--- src/rtl/ddr_apb_cfg_slave.sv ---
`default_nettype none
// ============================================================================
// Module   : ddr_apb_cfg_slave
// Brief    : APB3 completer holding the DDR controller configuration and
//            control registers, with a programmable number of wait states.
// Revision : 1.0 - initial release
// ----------------------------------------------------------------------------
// Ports
//   sys_clk, sys_rst          clock / asynchronous active-high reset
//   ext_psel .. ext_pwdata    APB request from the external initiator
//   ext_prdata, ext_pready,   APB response, registered, valid only in the
//   ext_pslverr               single completion cycle
//   rtl_ready, init_done      status inputs from the controller core
//   ctrl_enable               CTRL[0]
//   soft_rst_pulse            one-cycle pulse after a write of 1 to CTRL[1]
//   ddr_cfg, timing0          static register contents
//   cfg_update                one-cycle pulse after any successful write
// ============================================================================
module ddr_apb_cfg_slave #(
  parameter int          ADDR_WIDTH  = 10,
  parameter int          WAIT_STATES = 1,
  parameter logic [31:0] ID_VALUE    = 32'h0DD4_0001,
  parameter logic [31:0] DDR_CFG_RST = 32'h0003_0000
) (
  input  logic                  sys_clk,
  input  logic                  sys_rst,
  input  logic                  ext_psel,
  input  logic                  ext_penable,
  input  logic                  ext_pwr,
  input  logic [ADDR_WIDTH-1:0] ext_paddr,
  input  logic [31:0]           ext_pwdata,
  output logic [31:0]           ext_prdata,
  output logic                  ext_pready,
  output logic                  ext_pslverr,
  input  logic                  rtl_ready,
  input  logic                  init_done,
  output logic                  ctrl_enable,
  output logic                  soft_rst_pulse,
  output logic [31:0]           ddr_cfg,
  output logic [31:0]           timing0,
  output logic                  cfg_update
);

  localparam logic [1:0] c_ST_IDLE   = 2'd0;
  localparam logic [1:0] c_ST_SETUP  = 2'd1;
  localparam logic [1:0] c_ST_ACCESS = 2'd2;

  localparam logic [3:0] c_WAIT = 4'(WAIT_STATES);

  localparam logic [ADDR_WIDTH-1:0] c_OFF_CTRL    = ADDR_WIDTH'(32'h000);
  localparam logic [ADDR_WIDTH-1:0] c_OFF_DDR_CFG = ADDR_WIDTH'(32'h004);
  localparam logic [ADDR_WIDTH-1:0] c_OFF_TIMING0 = ADDR_WIDTH'(32'h008);
  localparam logic [ADDR_WIDTH-1:0] c_OFF_STATUS  = ADDR_WIDTH'(32'h00C);
  localparam logic [ADDR_WIDTH-1:0] c_OFF_SCRATCH = ADDR_WIDTH'(32'h010);
  localparam logic [ADDR_WIDTH-1:0] c_OFF_ID      = ADDR_WIDTH'(32'h014);

  logic [1:0]            r_state;
  logic [1:0]            w_next_state;

  logic [ADDR_WIDTH-1:0] r_addr;
  logic                  r_pwr;
  logic [31:0]           r_wdata;
  logic [3:0]            r_cnt;

  logic [31:0]           r_prdata;
  logic                  r_pready;
  logic                  r_pslverr;

  logic                  r_ctrl_enable;
  logic                  r_soft_rst_pulse;
  logic [31:0]           r_ddr_cfg;
  logic [31:0]           r_timing0;
  logic [31:0]           r_scratch;
  logic                  r_cfg_update;

  logic                  w_latch;
  logic                  w_resp;
  logic                  w_commit;

  logic [ADDR_WIDTH-1:0] w_eff_addr;
  logic                  w_eff_wr;
  logic                  w_err;
  logic [31:0]           w_rdata;

  // --------------------------------------------------------------------------
  // FSM: state register
  // --------------------------------------------------------------------------
  always_ff @(posedge sys_clk or posedge sys_rst) begin
    if (sys_rst) begin
      r_state <= c_ST_IDLE;
    end else begin
      r_state <= w_next_state;
    end
  end

  // --------------------------------------------------------------------------
  // FSM: next-state logic
  // --------------------------------------------------------------------------
  always_comb begin
    w_next_state = r_state;
    case (r_state)
      c_ST_IDLE: begin
        // An access phase without a preceding setup phase is ignored.
        if (ext_psel && !ext_penable) begin
          w_next_state = c_ST_SETUP;
        end
      end
      c_ST_SETUP: begin
        w_next_state = ext_psel ? c_ST_ACCESS : c_ST_IDLE;
      end
      c_ST_ACCESS: begin
        if (r_pready || !ext_psel) begin
          w_next_state = c_ST_IDLE;
        end
      end
      default: w_next_state = c_ST_IDLE;
    endcase
  end

  // --------------------------------------------------------------------------
  // FSM: outputs
  //   w_latch  : capture request and load the wait counter
  //   w_resp   : the next cycle is the completion cycle
  //   w_commit : this is the completion cycle of an error-free write
  // --------------------------------------------------------------------------
  always_comb begin
    w_latch  = 1'b0;
    w_resp   = 1'b0;
    w_commit = 1'b0;
    case (r_state)
      c_ST_SETUP: begin
        w_latch = ext_psel;
        w_resp  = ext_psel && (c_WAIT == 4'd0);
      end
      c_ST_ACCESS: begin
        // Counter reaches 1 in the last wait cycle; pready is registered.
        w_resp   = ext_psel && !r_pready && (r_cnt == 4'd1);
        w_commit = r_pready && r_pwr && !r_pslverr;
      end
      default: ;
    endcase
  end

  // --------------------------------------------------------------------------
  // Decode. With no wait states the response is prepared in SETUP, before the
  // latch holds the request, so the live bus is used there.
  // --------------------------------------------------------------------------
  assign w_eff_addr = (r_state == c_ST_SETUP) ? ext_paddr : r_addr;
  assign w_eff_wr   = (r_state == c_ST_SETUP) ? ext_pwr   : r_pwr;

  always_comb begin
    w_err = 1'b0;
    if (w_eff_addr[1:0] != 2'b00) begin
      w_err = 1'b1;
    end
    if (w_eff_addr > c_OFF_ID) begin
      w_err = 1'b1;
    end
    if (w_eff_wr && ((w_eff_addr == c_OFF_STATUS) || (w_eff_addr == c_OFF_ID))) begin
      w_err = 1'b1;
    end
  end

  always_comb begin
    w_rdata = 32'd0;
    case (w_eff_addr)
      c_OFF_CTRL:    w_rdata = {31'd0, r_ctrl_enable};
      c_OFF_DDR_CFG: w_rdata = r_ddr_cfg;
      c_OFF_TIMING0: w_rdata = r_timing0;
      c_OFF_STATUS:  w_rdata = {30'd0, init_done, rtl_ready};
      c_OFF_SCRATCH: w_rdata = r_scratch;
      c_OFF_ID:      w_rdata = ID_VALUE;
      default:       w_rdata = 32'd0;
    endcase
  end

  // --------------------------------------------------------------------------
  // Request latch, wait counter and APB response
  // --------------------------------------------------------------------------
  always_ff @(posedge sys_clk or posedge sys_rst) begin
    if (sys_rst) begin
      r_addr    <= '0;
      r_pwr     <= 1'b0;
      r_wdata   <= 32'd0;
      r_cnt     <= 4'd0;
      r_pready  <= 1'b0;
      r_pslverr <= 1'b0;
      r_prdata  <= 32'd0;
    end else begin
      if (w_latch) begin
        r_addr  <= ext_paddr;
        r_pwr   <= ext_pwr;
        r_wdata <= ext_pwdata;
        r_cnt   <= c_WAIT;
      end else if ((r_state == c_ST_ACCESS) && (r_cnt != 4'd0)) begin
        r_cnt <= r_cnt - 4'd1;
      end
      r_pready  <= w_resp;
      r_pslverr <= w_resp && w_err;
      r_prdata  <= (w_resp && !w_err && !w_eff_wr) ? w_rdata : 32'd0;
    end
  end

  // --------------------------------------------------------------------------
  // Configuration registers; written on the edge ending the completion cycle
  // --------------------------------------------------------------------------
  always_ff @(posedge sys_clk or posedge sys_rst) begin
    if (sys_rst) begin
      r_ctrl_enable    <= 1'b0;
      r_soft_rst_pulse <= 1'b0;
      r_ddr_cfg        <= DDR_CFG_RST;
      r_timing0        <= 32'd0;
      r_scratch        <= 32'd0;
      r_cfg_update     <= 1'b0;
    end else begin
      r_cfg_update     <= w_commit;
      r_soft_rst_pulse <= w_commit && (r_addr == c_OFF_CTRL) && r_wdata[1];
      if (w_commit) begin
        case (r_addr)
          c_OFF_CTRL:    r_ctrl_enable <= r_wdata[0];
          c_OFF_DDR_CFG: r_ddr_cfg     <= r_wdata;
          c_OFF_TIMING0: r_timing0     <= r_wdata;
          c_OFF_SCRATCH: r_scratch     <= r_wdata;
          default: ;
        endcase
      end
    end
  end

  assign ext_prdata     = r_prdata;
  assign ext_pready     = r_pready;
  assign ext_pslverr    = r_pslverr;
  assign ctrl_enable    = r_ctrl_enable;
  assign soft_rst_pulse = r_soft_rst_pulse;
  assign ddr_cfg        = r_ddr_cfg;
  assign timing0        = r_timing0;
  assign cfg_update     = r_cfg_update;

endmodule
`default_nettype wire

--- config.mk ---
export PLATFORM = asap7
export DESIGN_NAME = ddr_apb_cfg_slave
export DESIGN_NICKNAME = d
export VERILOG_FILES = /design/src/rtl/ddr_apb_cfg_slave.sv
export SDC_FILE = /design/constraint.sdc
export NUM_CORES = 1
export LEC_CHECK = 0
export ABC_AREA = 1
export BUFFER_PORTS_ARGS = -buffer_cell BUFx4_ASAP7_75t_R
export CAP_MARGIN = 20
export CORE_MARGIN = 1.2
export CORE_UTILIZATION = 53
export CORNER = BC
export DETAILED_ROUTE_END_ITERATION = 16
export HOLD_SLACK_MARGIN = 3.0
export PLACE_DENSITY = 0.76
export SYNTH_ARGS = -nofsm -noshare
export SYNTH_HDL_FRONTEND = slang
export SYNTH_SLANG_ARGS = --single-unit
--- constraint.sdc ---
# times in ps, capacitances in fF
create_clock -name sys_clk -period 750 [get_ports sys_clk]
set_clock_uncertainty 15 [all_clocks]
set_input_delay 112.5 -clock sys_clk [delete_from_list [all_inputs] [get_ports sys_clk]]
set_output_delay 112.5 -clock sys_clk [all_outputs]
set_load 10 [all_outputs]
Yosys cells after proc, flatten, opt, wreduce, memory -nomap -nowiden
Cells that the tools add are included.
Widths: inputs -> output; s select.

storage, ports and cells
  logic and storage cells = 76
  input port bits = 49
  RAM bits = 0
  register bits after elaboration = 182
  latch bits = 0
  output and inout port bits = 101
  ROM bits = 0
  memories kept = 0

cells by class
  equality and inequality tests = 13
  multipliers = 0
  reduce and logical (&&, ||, !) cells = 31
  div/mod/pow operators = 0
  $lt $le $gt $ge = 1
  add/sub/neg operators = 1
  mux-type cells = 16
  shift operators = 0
  bitwise operators = 0

operators by type and width
  kind                 number
  $pmux 32 s6          1
  $mux 32              1
  $eq 10x4->1 const B  3
  $eq 10x5->1 const B  3
  $eq 10x3->1 const B  2
  $logic_not 10->1     2
  $logic_and 1x1->1    12
  $gt 10x5->1 const B  1
  $mux 10              1
  $reduce_and 2->1     5
  $mux 4               2
  $mux 1               7
  $logic_not 1->1      6
  $mux 2               3
  $pmux 2 s3           1
  $eq 4x1->1 const B   1
  $ne 2x2->1 const B   2
  $reduce_bool 2->1    2
  $reduce_bool 4->1    1
  $sub 4x1->4 const B  1
  $eq 2x1->1 const B   1
  $eq 2x2->1 const B   1
  $logic_not 2->1      1
  $logic_or 1x1->1     2

Logic depth before layout (Yosys ltp)
Gate-level depths: netlist (run 1).

  depth after elaboration = 10
  mapped depth = 11
  depth with buffers taken out = 10

Worst setup path before layout (run 1)
No wires, ideal clock.

  path type = input to register
  from = input ext_paddr[4]
  to = register r_prdata[10] (netlist: ext_prdata[10])
  path buffers = 1
  library setup time = 15.1 ps
  path slack = 472.9 ps
  cell stages on the path = 9
  data arrival time = 247.0 ps
  required time = 719.9 ps
  path through = INVx1 NAND2x2 AND2x2 AOI21x1 NAND3x2 INVx5 BUFx12f NAND2x1 AOI21x1

on the way
  word-level cells in the longest chain between the ends = 9
  elaborated cells between the ends (all ways) = 17
  those cells by class = order compare: 1; eq/ne: 5; mux: 5; reduce/logical: 6

ends and longest elaborated chain
  what                                                 line  RTL
  from (decl)                                          30    input logic [ADDR_WIDTH-1:0] ext_paddr,
  $mux 10 *                                            148   assign w_eff_addr = (r_state == c_ST_SETUP) ? ext_paddr : r_addr;
  branches (longest 7 deep; another with $gt 10x5->1)  -
  $mux 32 *                                            200   r_prdata <= (w_resp && !w_err && !w_eff_wr) ? w_rdata : 32'd0;
  to (signal assigned)                                 200
  to (decl)                                            65    logic [31:0] r_prdata;

Mark *: on every way between the ends.
A chain may end at the register's enable or synchronous reset.

Worst setup path in the final report (run 1)
  from = register r_state[0]
  to = register r_scratch[25]

on the way
  word-level cells in the longest chain between the ends = 3

ends and longest elaborated chain
  what                        line  RTL
  from (decl)                 57    logic [1:0] r_state;
  from (signal assigned)      90    r_state <= c_ST_IDLE;
  from (signal assigned)      92    r_state <= w_next_state;
  $eq 2x2->1                  130   case (r_state)
  $mux 1                      130
  $reduce_and 2->1 (no line)  -
  to (signal assigned)        223   c_OFF_SCRATCH: r_scratch <= r_wdata;
  to (decl)                   73    logic [31:0] r_scratch;

Every way passes these cells.

==> results.md, run 1 <==
* Routed vias at 8318
* Clock Latency Late Sink at 64 ps
* Diodes inserted at 0
* WS Path Type: reg -> reg
* Wire length on M3 at ~1.3 mm
* CP Launch Type: register
* Most frequent cells in the layout: 182 x DFFASRHQNx1, 182 x TIEHIx1, 180 x INVx1, 150 x BUFx4, 132 x NOR2x1
* Ys async rst share at 1.00
* Placement Setup Slack at 408 ps
* Synth cell types at 31
* Post-DP Area at 152 um2
* Failing checks: slew limit
* Fin worst setup slack at 403 ps
* I/O Buffers at 149
* FILL cells at 1294
* Crit. End Element: register
* Post-Syn Area at 130 um2
* Max Cap Viol at 0
* YS warnings at 1
* Worst Hold Class: reg -> reg
* Final-report max-slew violation count at 76
* Post-CTS Setup Inserts at 0
* DR pass1 iterations at 3
* Cell count after synthesis at a little under 900
* CP arrival at 378 ps
* Slowest Stage Delay on Critical Path at about 63 ps
* First-pass GRT wire length at 3.94 mm
* Initial Util at 0.540
* Worst hold slack at about 23 ps
* Maximum clock path buffer count at 2
* Clock Sinks at 182
* Total wire length at 2.45 mm
* Crit path max-delay cell type: AND2x2
* Total CTS buffers at 17
* Post-Syn Area per Cell at ~0.15 um2
* Data required, critical path at 782 ps
* Crit-path max FO at 33
* Tcrit/Tclk final at 0.462
* Worst-path clk slew at 16 ps
* M4 WL at 224 um
* Placed Cells at 1299
* Min cycle time layout at around 350 ps
* Vias per inst at 6.24
* Setup_tns at 0 ps
* Buf/Inv on CP at 2
* P per Cell Area at 4640 mW/mm2
* Vias in the first global route at 7837
* Fin nets at approximately 1300
* Final antenna-violating net count at 0
* Final Non-Filler Cells at 1332
* Ys flop type: DFFASRHQNx1
* CTS tree: done
* FMAX at 2.89 GHz
* Core ar. at 240 um2
* Ports at 150
* Area leader, netlist: DFFASRHQNx1
* Family with the most delay on the worst path: simple AND/OR/NAND/NOR gates
* Die Footprint at 326 um2
* Pleak at 75.2 nW
* Clock root buffer: BUFx4
* Share of the synthesized area in the top cell type at 0.532
* Post-route cell area at 157 um2
* DRC at 0
* Final setup violation count at 0
* Row count at 57
* Drt wl/cell at between 1.5 and 2 um
* Die W at 18.0 um
* # H-tree levels at 4
* Hpwl dp at 1.73 mm
* WL M2 at about 900 um
* Status: finished with violations
* Post-cts repair resize count at 0
* VDD IR-drop max at 1.64 mV
* Die boundary height at 18.0 um
* CP cell instances: INVx4 -> NOR2x1 -> AND4x1 -> AND3x1 -> AND2x2 -> BUFx3 -> NAND2x1 -> OAI21x1
* Initial DRC count at 179
* Worst slew pin tran at 418 ps
* Final Hold Fails at 0
* Post-synthesis sequential area ratio at 0.532
* Synth area leaders: DFFASRHQNx1 53%, NOR2x1 9.0%, AO21x1 7.5%
* # hold bufs at CTS at 0
* Synth Register Bits at 182
* Slew Limit Headroom at -0.307
* Largest net degree at the start of global routing at 114
* GPL Wtd Cong at ~0.56
* Total gr overflow at 0
* Synthesis-to-finish area growth at 21.3%
* RSZ-0062 raised after global routing: no
* Total GRT Usage at 0.0941
* Fraction of layout cells with a size suffix above 1 at 0.180
==> routing by layer <==
metal / vias up / share of wire / track usage
M1: 3178 / - / -
M2: 4564 / 0.37 / 0.216
M3: 475 / 0.51 / 0.194
M4: 101 / 0.091 / 0.0264
M5: 0 / 0.031 / 0.0254
M6: 0 / 0 / 0
M7: - / 0 / 0
==> stage by stage <==
| step | power, W | utilization |
|---|---|---|
| 6_report | 0.000731 | 0.656 |
| 5_1_grt | 0.000754 | 0.656 |
| 4_1_cts | 0.000733 | 0.654 |
| 3_5_place_dp | 0.000429 | 0.632 |
| 3_3_place_gp | 0.000428 | 0.632 |
| 2_1_floorplan | 0.000408 | - |
==> final timing paths <==
path	start	endpoint	slack, ps	cells after the start
max	r_state[0]	r_scratch[25]	403	8
max reg2reg	r_state[0]	r_scratch[25]	403	8
max in group asynchronous	sys_rst	ddr_cfg[17]	444	3
min in group asynchronous	sys_rst	r_state[0]	45	2
min reg2reg	r_scratch[12]	r_scratch[12]	23	1
min	r_scratch[12]	r_scratch[12]	23	1
==> power by group <==
| part | internal [W] | leakage, nW | switching (W) |
|---|---|---|---|
| clock network | 0.000161 | 4.65 | 0.000146 |
| logic | 0.0000531 | 51.8 | 0.0000846 |
| registers | 0.000263 | 18.8 | 0.0000236 |
| total | 0.000477 | 75.2 | 0.000254 |
==> cell type report <==
class / instances / area (um2) / area share
clock buffers: 21 / 4.08 / 0.0259
clock inverters: 11 / 1.24 / 0.00787
inverters: 186 / 8.40 / 0.0533
multi-input cells: 483 / 47.6 / 0.302
flip-flops and latches: 182 / 69.0 / 0.438
well taps: 114 / 3.32 / 0.0211
tie cells: 182 / 7.96 / 0.0506
repair buffers: 153 / 15.8 / 0.101
==> registers in the layout, summed over array words and instances, names as in the netlist <==
register        flops
cfg_update          1
ctrl_enable         1
ext_prdata         32
soft_rst_pulse      1
r_pwr               1
ddr_cfg            32
ext_pslverr         1
r_wdata            32
r_cnt               4
ext_pready          1
r_scratch          32
r_addr             10
timing0            32
r_state             2
==> kinds of logic (layout without fill, tap and decap cells) <==
kind of cell	count (synthesis)	count (layout)	share of synthesized area
AOI/OAI and AO/OA	218	218	0.179
and+or+nand+nor	265	265	0.187
other	1	182	0.000337
DFF	182	182	0.532
buffers and inverters	226	371	0.102
==> synthesized netlist by cell type, types with 5 or more instances <==
master / n
AO21x1: 111
AOI22x1: 23
BUFx6f: 5
AOI211x1: 7
NAND2x1: 88
DFFASRHQNx1: 182
NOR2x1: 133
BUFx12f: 7
AND3x1: 11
BUFx2: 15
NAND2x2: 6
AND2x2: 11
INVx1: 181
AOI21x1: 37
OAI21x1: 39
BUFx3: 12
(Power assumes the default switching activity.)
==> run 2: changes to the inputs <==
--- a/config.mk
+++ b/config.mk
@@ -9,11 +9,11 @@
 export BUFFER_PORTS_ARGS = -buffer_cell BUFx4_ASAP7_75t_R
 export CAP_MARGIN = 20
 export CORE_MARGIN = 1.2
-export CORE_UTILIZATION = 53
+export CORE_UTILIZATION = 52
 export CORNER = BC
 export DETAILED_ROUTE_END_ITERATION = 16
 export HOLD_SLACK_MARGIN = 3.0
-export PLACE_DENSITY = 0.76
+export PLACE_DENSITY = 0.78
 export SYNTH_ARGS = -nofsm -noshare
 export SYNTH_HDL_FRONTEND = slang
 export SYNTH_SLANG_ARGS = --single-unit
==> constraint.sdc (replaced) <==
# times in ps, capacitances in fF
create_clock -name sys_clk -period 283 [get_ports sys_clk]
set_clock_uncertainty 15 [all_clocks]
set_input_delay 42.45 -clock sys_clk [delete_from_list [all_inputs] [get_ports sys_clk]]
set_output_delay 42.45 -clock sys_clk [all_outputs]
set_load 10 [all_outputs]
==> results.md, run 2 (synthesis results as in run 1) <==
* I/O Buffers at 149
* Fraction of layout cells with a size suffix above 1 at 0.258
* Worst hold slack at 5.09 ps
* Clock root buffer: BUFx4
* Routed vias at 8920
* Setup_tns at 0 ps
* Reg area at between 60 and 70 um2
* Final Hold Fails at 0
* FMAX at between 3 and 4 GHz
* Tcrit/Tclk final at 0.942
* GPL Wtd Cong at ~0.58
* Hpwl dp at 1.88 mm
* Slew Limit Headroom at 0.553
* First-pass GRT wire length at 4.18 mm
* Worst Hold Class: in -> reg
* Die W at 18.2 um
* DRC at 0
* Maximum clock path buffer count at 2
* Buf/Inv on CP at 3
* Fin nets at 1383
* Slowest Stage Delay on Critical Path at 46 ps
* Vias per inst at 6.11
* WS Path Type: reg -> reg
* Crit-path max FO at 23
* Vias in the first global route at 8459
* CP cell instances: BUFx6f -> INVx4 -> NOR2x2 -> NAND2x1 -> NAND2x1 -> NAND2x1 -> NOR2x2 -> NAND2x2 -> INVx6 -> AOI22x1 -> AOI21x1
* Die boundary height at 18.2 um
* Data required, critical path at between 300 and 400 ps
* Synthesis-to-finish area growth at 29.4%
* P per Cell Area at 11700 mW/mm2
* Status: complete, no violations
* Final setup violation count at 0
* Final Non-Filler Cells at around 1500
* Power Total at 0.00197 W
* Drt wl/cell at 1.78 um
* Reg2Reg Setup Slack at 16 ps
* CTS tree: done
* Core ar. at about 240 um2
* Clock Latency Late Sink at 64 ps
* Total gr overflow at 0
* Clock Sinks at 182
* Min cycle time layout at 267 ps
* Placed Cells at 1320
* # H-tree levels at 4
* Family with the most delay on the worst path: simple AND/OR/NAND/NOR gates
* CP Launch Type: register
* Row count at 57
* Crit. End Element: register
* Largest net degree at the start of global routing at 55
* Most used cell, CP: NAND2x1
* FILL cells at 1237
* Final antenna-violating net count at 0
* DR pass1 iterations at 4
* Post-cts repair resize count at 0
* Die Footprint at roughly 330 um2
* Ports at 150
* Diodes inserted at 0
* Worst-path clk slew at about 15 ps
* Initial Util at 0.537
* Worst slew pin tran at 143 ps
* CP arrival at 307 ps
* Pleak at around 83 nW
* Final-report max-slew violation count at 0
* Most frequent cells in the layout: 182 x DFFASRHQNx1, 182 x TIEHIx1, 180 x INVx1, 150 x BUFx4, 132 x NOR2x1
* Initial DRC count at 240
* Total CTS buffers at 17
* Total GRT Usage at 0.0978
* Total wire length at between 2 and 3 mm
* Multi-input gate area at 47.6 um2
* RSZ-0062 raised after global routing: no
* VDD IR-drop max at 5.30 mV
* Crit path max-delay cell type: DFFASRHQNx1
* Max Cap Viol at 0
## run 2: changes by cell type in the layout (fill, tap and decap cells not counted), sizes merged
cell / delta
BUF: +129
CKINVDC: +2
INV: -2
## run 2: repair_timing
item	CTS	global route
setup buffers	0	2
hold endpoints to repair	93	10
endpoints found under the setup margin	0	9
hold buffers	98	9
## run 2: metal layers
| layer | global-route usage | share of wire | routed length [um] |
|---|---|---|---|
| M2 | 0.226 | 0.36 | 929 |
| M3 | 0.204 | 0.51 | 1330 |
| M4 | 0.0234 | 0.098 | 255 |
| M5 | 0.0254 | 0.032 | 82 |
| M6 | 0 | 0 | 0 |
| M7 | 0 | 0 | 0 |
## run 2: cell type report
class	count	share of cell area
clock buffers	21	0.0233
well taps	114	0.0198
flip-flops and latches	182	0.411
clock inverters	11	0.0102
repair buffers	282	0.155
multi-input cells	483	0.284
tie cells	182	0.0474
inverters	186	0.0501
## run 2: where the power goes
group / switching (W) / internal, W / total [W]
Sequential: 0.0000608 / 0.000696 / 0.000757
Clock: 0.000386 / 0.000410 / 0.000795
Combinational: 0.000241 / 0.000176 / 0.000417
Total: 0.000688 / 0.00128 / 0.00197
## run 2: stage by stage
step / setup WS (ps) / area [um2] / utilization
6_report: 16.4 / 168 / 0.695
3_3_place_gp: 21.9 / 154 / 0.638
3_5_place_dp: 14.9 / 154 / 0.638
2_1_floorplan: 31.8 / 138 / -
5_1_grt: 7.54 / 168 / 0.695
4_1_cts: 11.3 / 167 / 0.691
## run 2: final timing paths
| path | from | end | depth (start not counted) |
|---|---|---|---|
| worst max-delay path | r_state[1] | ext_prdata[15] | 11 |
| worst min-delay path | ext_pwdata[6] | r_wdata[6] | 4 |
| worst max register to register | r_state[1] | ext_prdata[15] | 11 |
| worst min register to register | r_scratch[24] | r_scratch[24] | 1 |
| max in group asynchronous | sys_rst | r_wdata[21] | 6 |
| min in group asynchronous | sys_rst | r_wdata[4] | 5 |
## run 2: worst reg2reg max path, stage delays in order (launching register included)
cell and delay, ps:
DFFASRHQNx1 46, BUFx6f 19, INVx4 8, NOR2x2 17, NAND2x1 19, NAND2x1 11, NAND2x1 20, NOR2x2 17
NAND2x2 26, INVx6 23, AOI22x1 29, AOI21x1 8
==> run 3: changes to the inputs <==
--- a/config.mk
+++ b/config.mk
@@ -9,11 +9,10 @@
 export BUFFER_PORTS_ARGS = -buffer_cell BUFx4_ASAP7_75t_R
 export CAP_MARGIN = 20
 export CORE_MARGIN = 1.2
-export CORE_UTILIZATION = 52
+export CORE_UTILIZATION = 40
 export CORNER = BC
 export DETAILED_ROUTE_END_ITERATION = 16
 export HOLD_SLACK_MARGIN = 3.0
-export PLACE_DENSITY = 0.78
 export SYNTH_ARGS = -nofsm -noshare
 export SYNTH_HDL_FRONTEND = slang
 export SYNTH_SLANG_ARGS = --single-unit
==> results.md, run 3 (synthesis results as in run 1) <==
* Switching power at 0.000706 W
* Critical Path Start: r_state[1]
* Setup_tns at 0 ps
* Worst-path clk slew at 15 ps
* FILL cells at 1770
* Multi-input gate area at 47.6 um2
* Final setup violation count at 0
* Vias per inst at about 6
* I/O Buffers at 149
* Fin worst setup slack at 9.10 ps
* Clock power frac at 0.414
* Routed vias at 9028
* Fin util at 0.534
* VDD IR-drop max at 4.61 mV
* Internal power at roughly 0.0014 W
* Die W at 20.4 um
* Total GRT Usage at 0.0840
* Fin nets at roughly 1400
* Most frequent cells in the layout: 182 x DFFASRHQNx1, 182 x TIEHIx1, 180 x INVx1, 150 x BUFx4, 136 x BUFx2
* Clock Latency Late Sink at ~64 ps
* Worst R2R Start: r_state[1]
* Pleak at 84.2 nW
* Worst slew pin tran at between 100 and 150 ps
* Row count at 66
* Reg power frac at 0.363
* Reg2Reg Setup Slack at about 9.1 ps
* Initial Util at 0.406
* GPL Wtd Cong at 0.540
* Placement Setup Slack at 15.8 ps
* Synthesis-to-finish area growth at 31.5%
* Max Cap Viol at 0
* Critical path capture point: ext_prdata[10]
* FMAX at 3.65 GHz
* First-pass GRT wire length at around 4.4 mm
* CTS tree: done
* Crit. End Element: register
* Total CTS buffers at 17
* Diodes inserted at 0
* Worst Hold Class: in -> reg
* Min cycle time layout at approximately 270 ps
* Post-cts repair resize count at 0
* Clock Sinks at 182
* Maximum clock path buffer count at 2
* Tcrit/Tclk final at 0.968
* DRC at 0
* Post-DP Area at 155 um2
* Worst-case reg-to-reg path depth at 8
* DR pass1 iterations at 4
* Drt wl/cell at 1.86 um
* Combinational Power Share at 0.224
* Final-report max-slew violation count at 0
* Data required, critical path at 316 ps
* P per Cell Area at 12300 mW/mm2
* Core ar. at 319 um2
* Fraction of layout cells with a size suffix above 1 at 0.274
* Slew Limit Headroom at 0.611
* Die boundary height at 20.4 um
* Crit-path max FO at 22
* Hpwl dp at ~2 mm
* Sw Share at 0.337
* Final Hold Fails at 0
* Die Footprint at approximately 420 um2
* Ports at 150
* Total gr overflow at 0
* CP arrival at 307 ps
* Vias in the first global route at 8557
* WS Path Type: reg -> reg
* Clock root buffer: BUFx4
* Final antenna-violating net count at 0
* Post-route cell area at 171 um2
* Reg area at 69.0 um2
* Total wire length at 2.81 mm
* # H-tree levels at 4
* Reg-to-reg endpoint: ext_prdata[10]
* Status: complete, no violations
* Initial DRC count at 184
* Largest net degree at the start of global routing at 53
* CP Launch Type: register
[run 3: worst max-delay path, cell delays in order, from the launching register on]
cell	delay (ps)
DFFASRHQNx1	63
NAND2x2	36
NAND2x1	11
NAND2x1	18
OR2x2	17
AND4x2	30
NAND2x2	9
BUFx6f	20
AOI21x1	17
[run 3: per-layer routing]
metal / wire [um] / GRT usage / vias to the layer above
M1: - / - / 3494
M2: 1110 / 0.189 / 5033
M3: 1430 / 0.177 / 396
M4: 178 / 0.0205 / 105
M5: 93 / 0.0221 / 0
M6: 0 / 0 / 0
M7: 0 / 0 / -
[run 3: repair_timing]
item	in CTS	in global routing
setup endpoints to repair	0	13
hold endpoints to repair	91	7
hold buffers	129	7
setup buffers	0	1
[run 3: area by class of cell]
class                   count  area share
inverters                 186      0.0493
tie cells                 182      0.0466
clock inverters            10     0.00803
clock buffers              22      0.0266
repair buffers            311       0.164
multi-input cells         483       0.279
well taps                 132      0.0225
flip-flops and latches    182       0.404
[run 3: power groups by stage]
stage               clock, W  combinational (W)  sequential (W)
floorplan                  0           0.000312        0.000767
global placement           0           0.000381        0.000774
detailed placement         0           0.000382        0.000775
CTS                 0.000876           0.000463        0.000760
global route        0.000903           0.000493        0.000764
finish              0.000865           0.000468        0.000759
[run 3: how the worst min path moves through the flow]
stage                              start            end  slack (ps)  cells after the start
after floorplan            r_scratch[20]  r_scratch[20]          22                      1
after global placement     r_scratch[20]  r_scratch[20]          23                      1
after detailed placement   r_scratch[29]  r_scratch[29]          23                      1
after CTS                 ext_pwdata[21]    r_wdata[21]           3                      4
after global routing      ext_pwdata[16]    r_wdata[16]           3                      4
final                     ext_pwdata[31]    r_wdata[31]           7                      4
[run 3: metrics by stage]
stage / instances / hold WS (ps) / power, W
detailed placement: 1339 / 23.1 / 0.00116
global route: 1508 / 3.12 / 0.00216
finish: 1508 / 6.63 / 0.00209
floorplan: 1073 / 21.6 / 0.00108
CTS: 1500 / 3.12 / 0.00210
global placement: 1339 / 22.7 / 0.00116
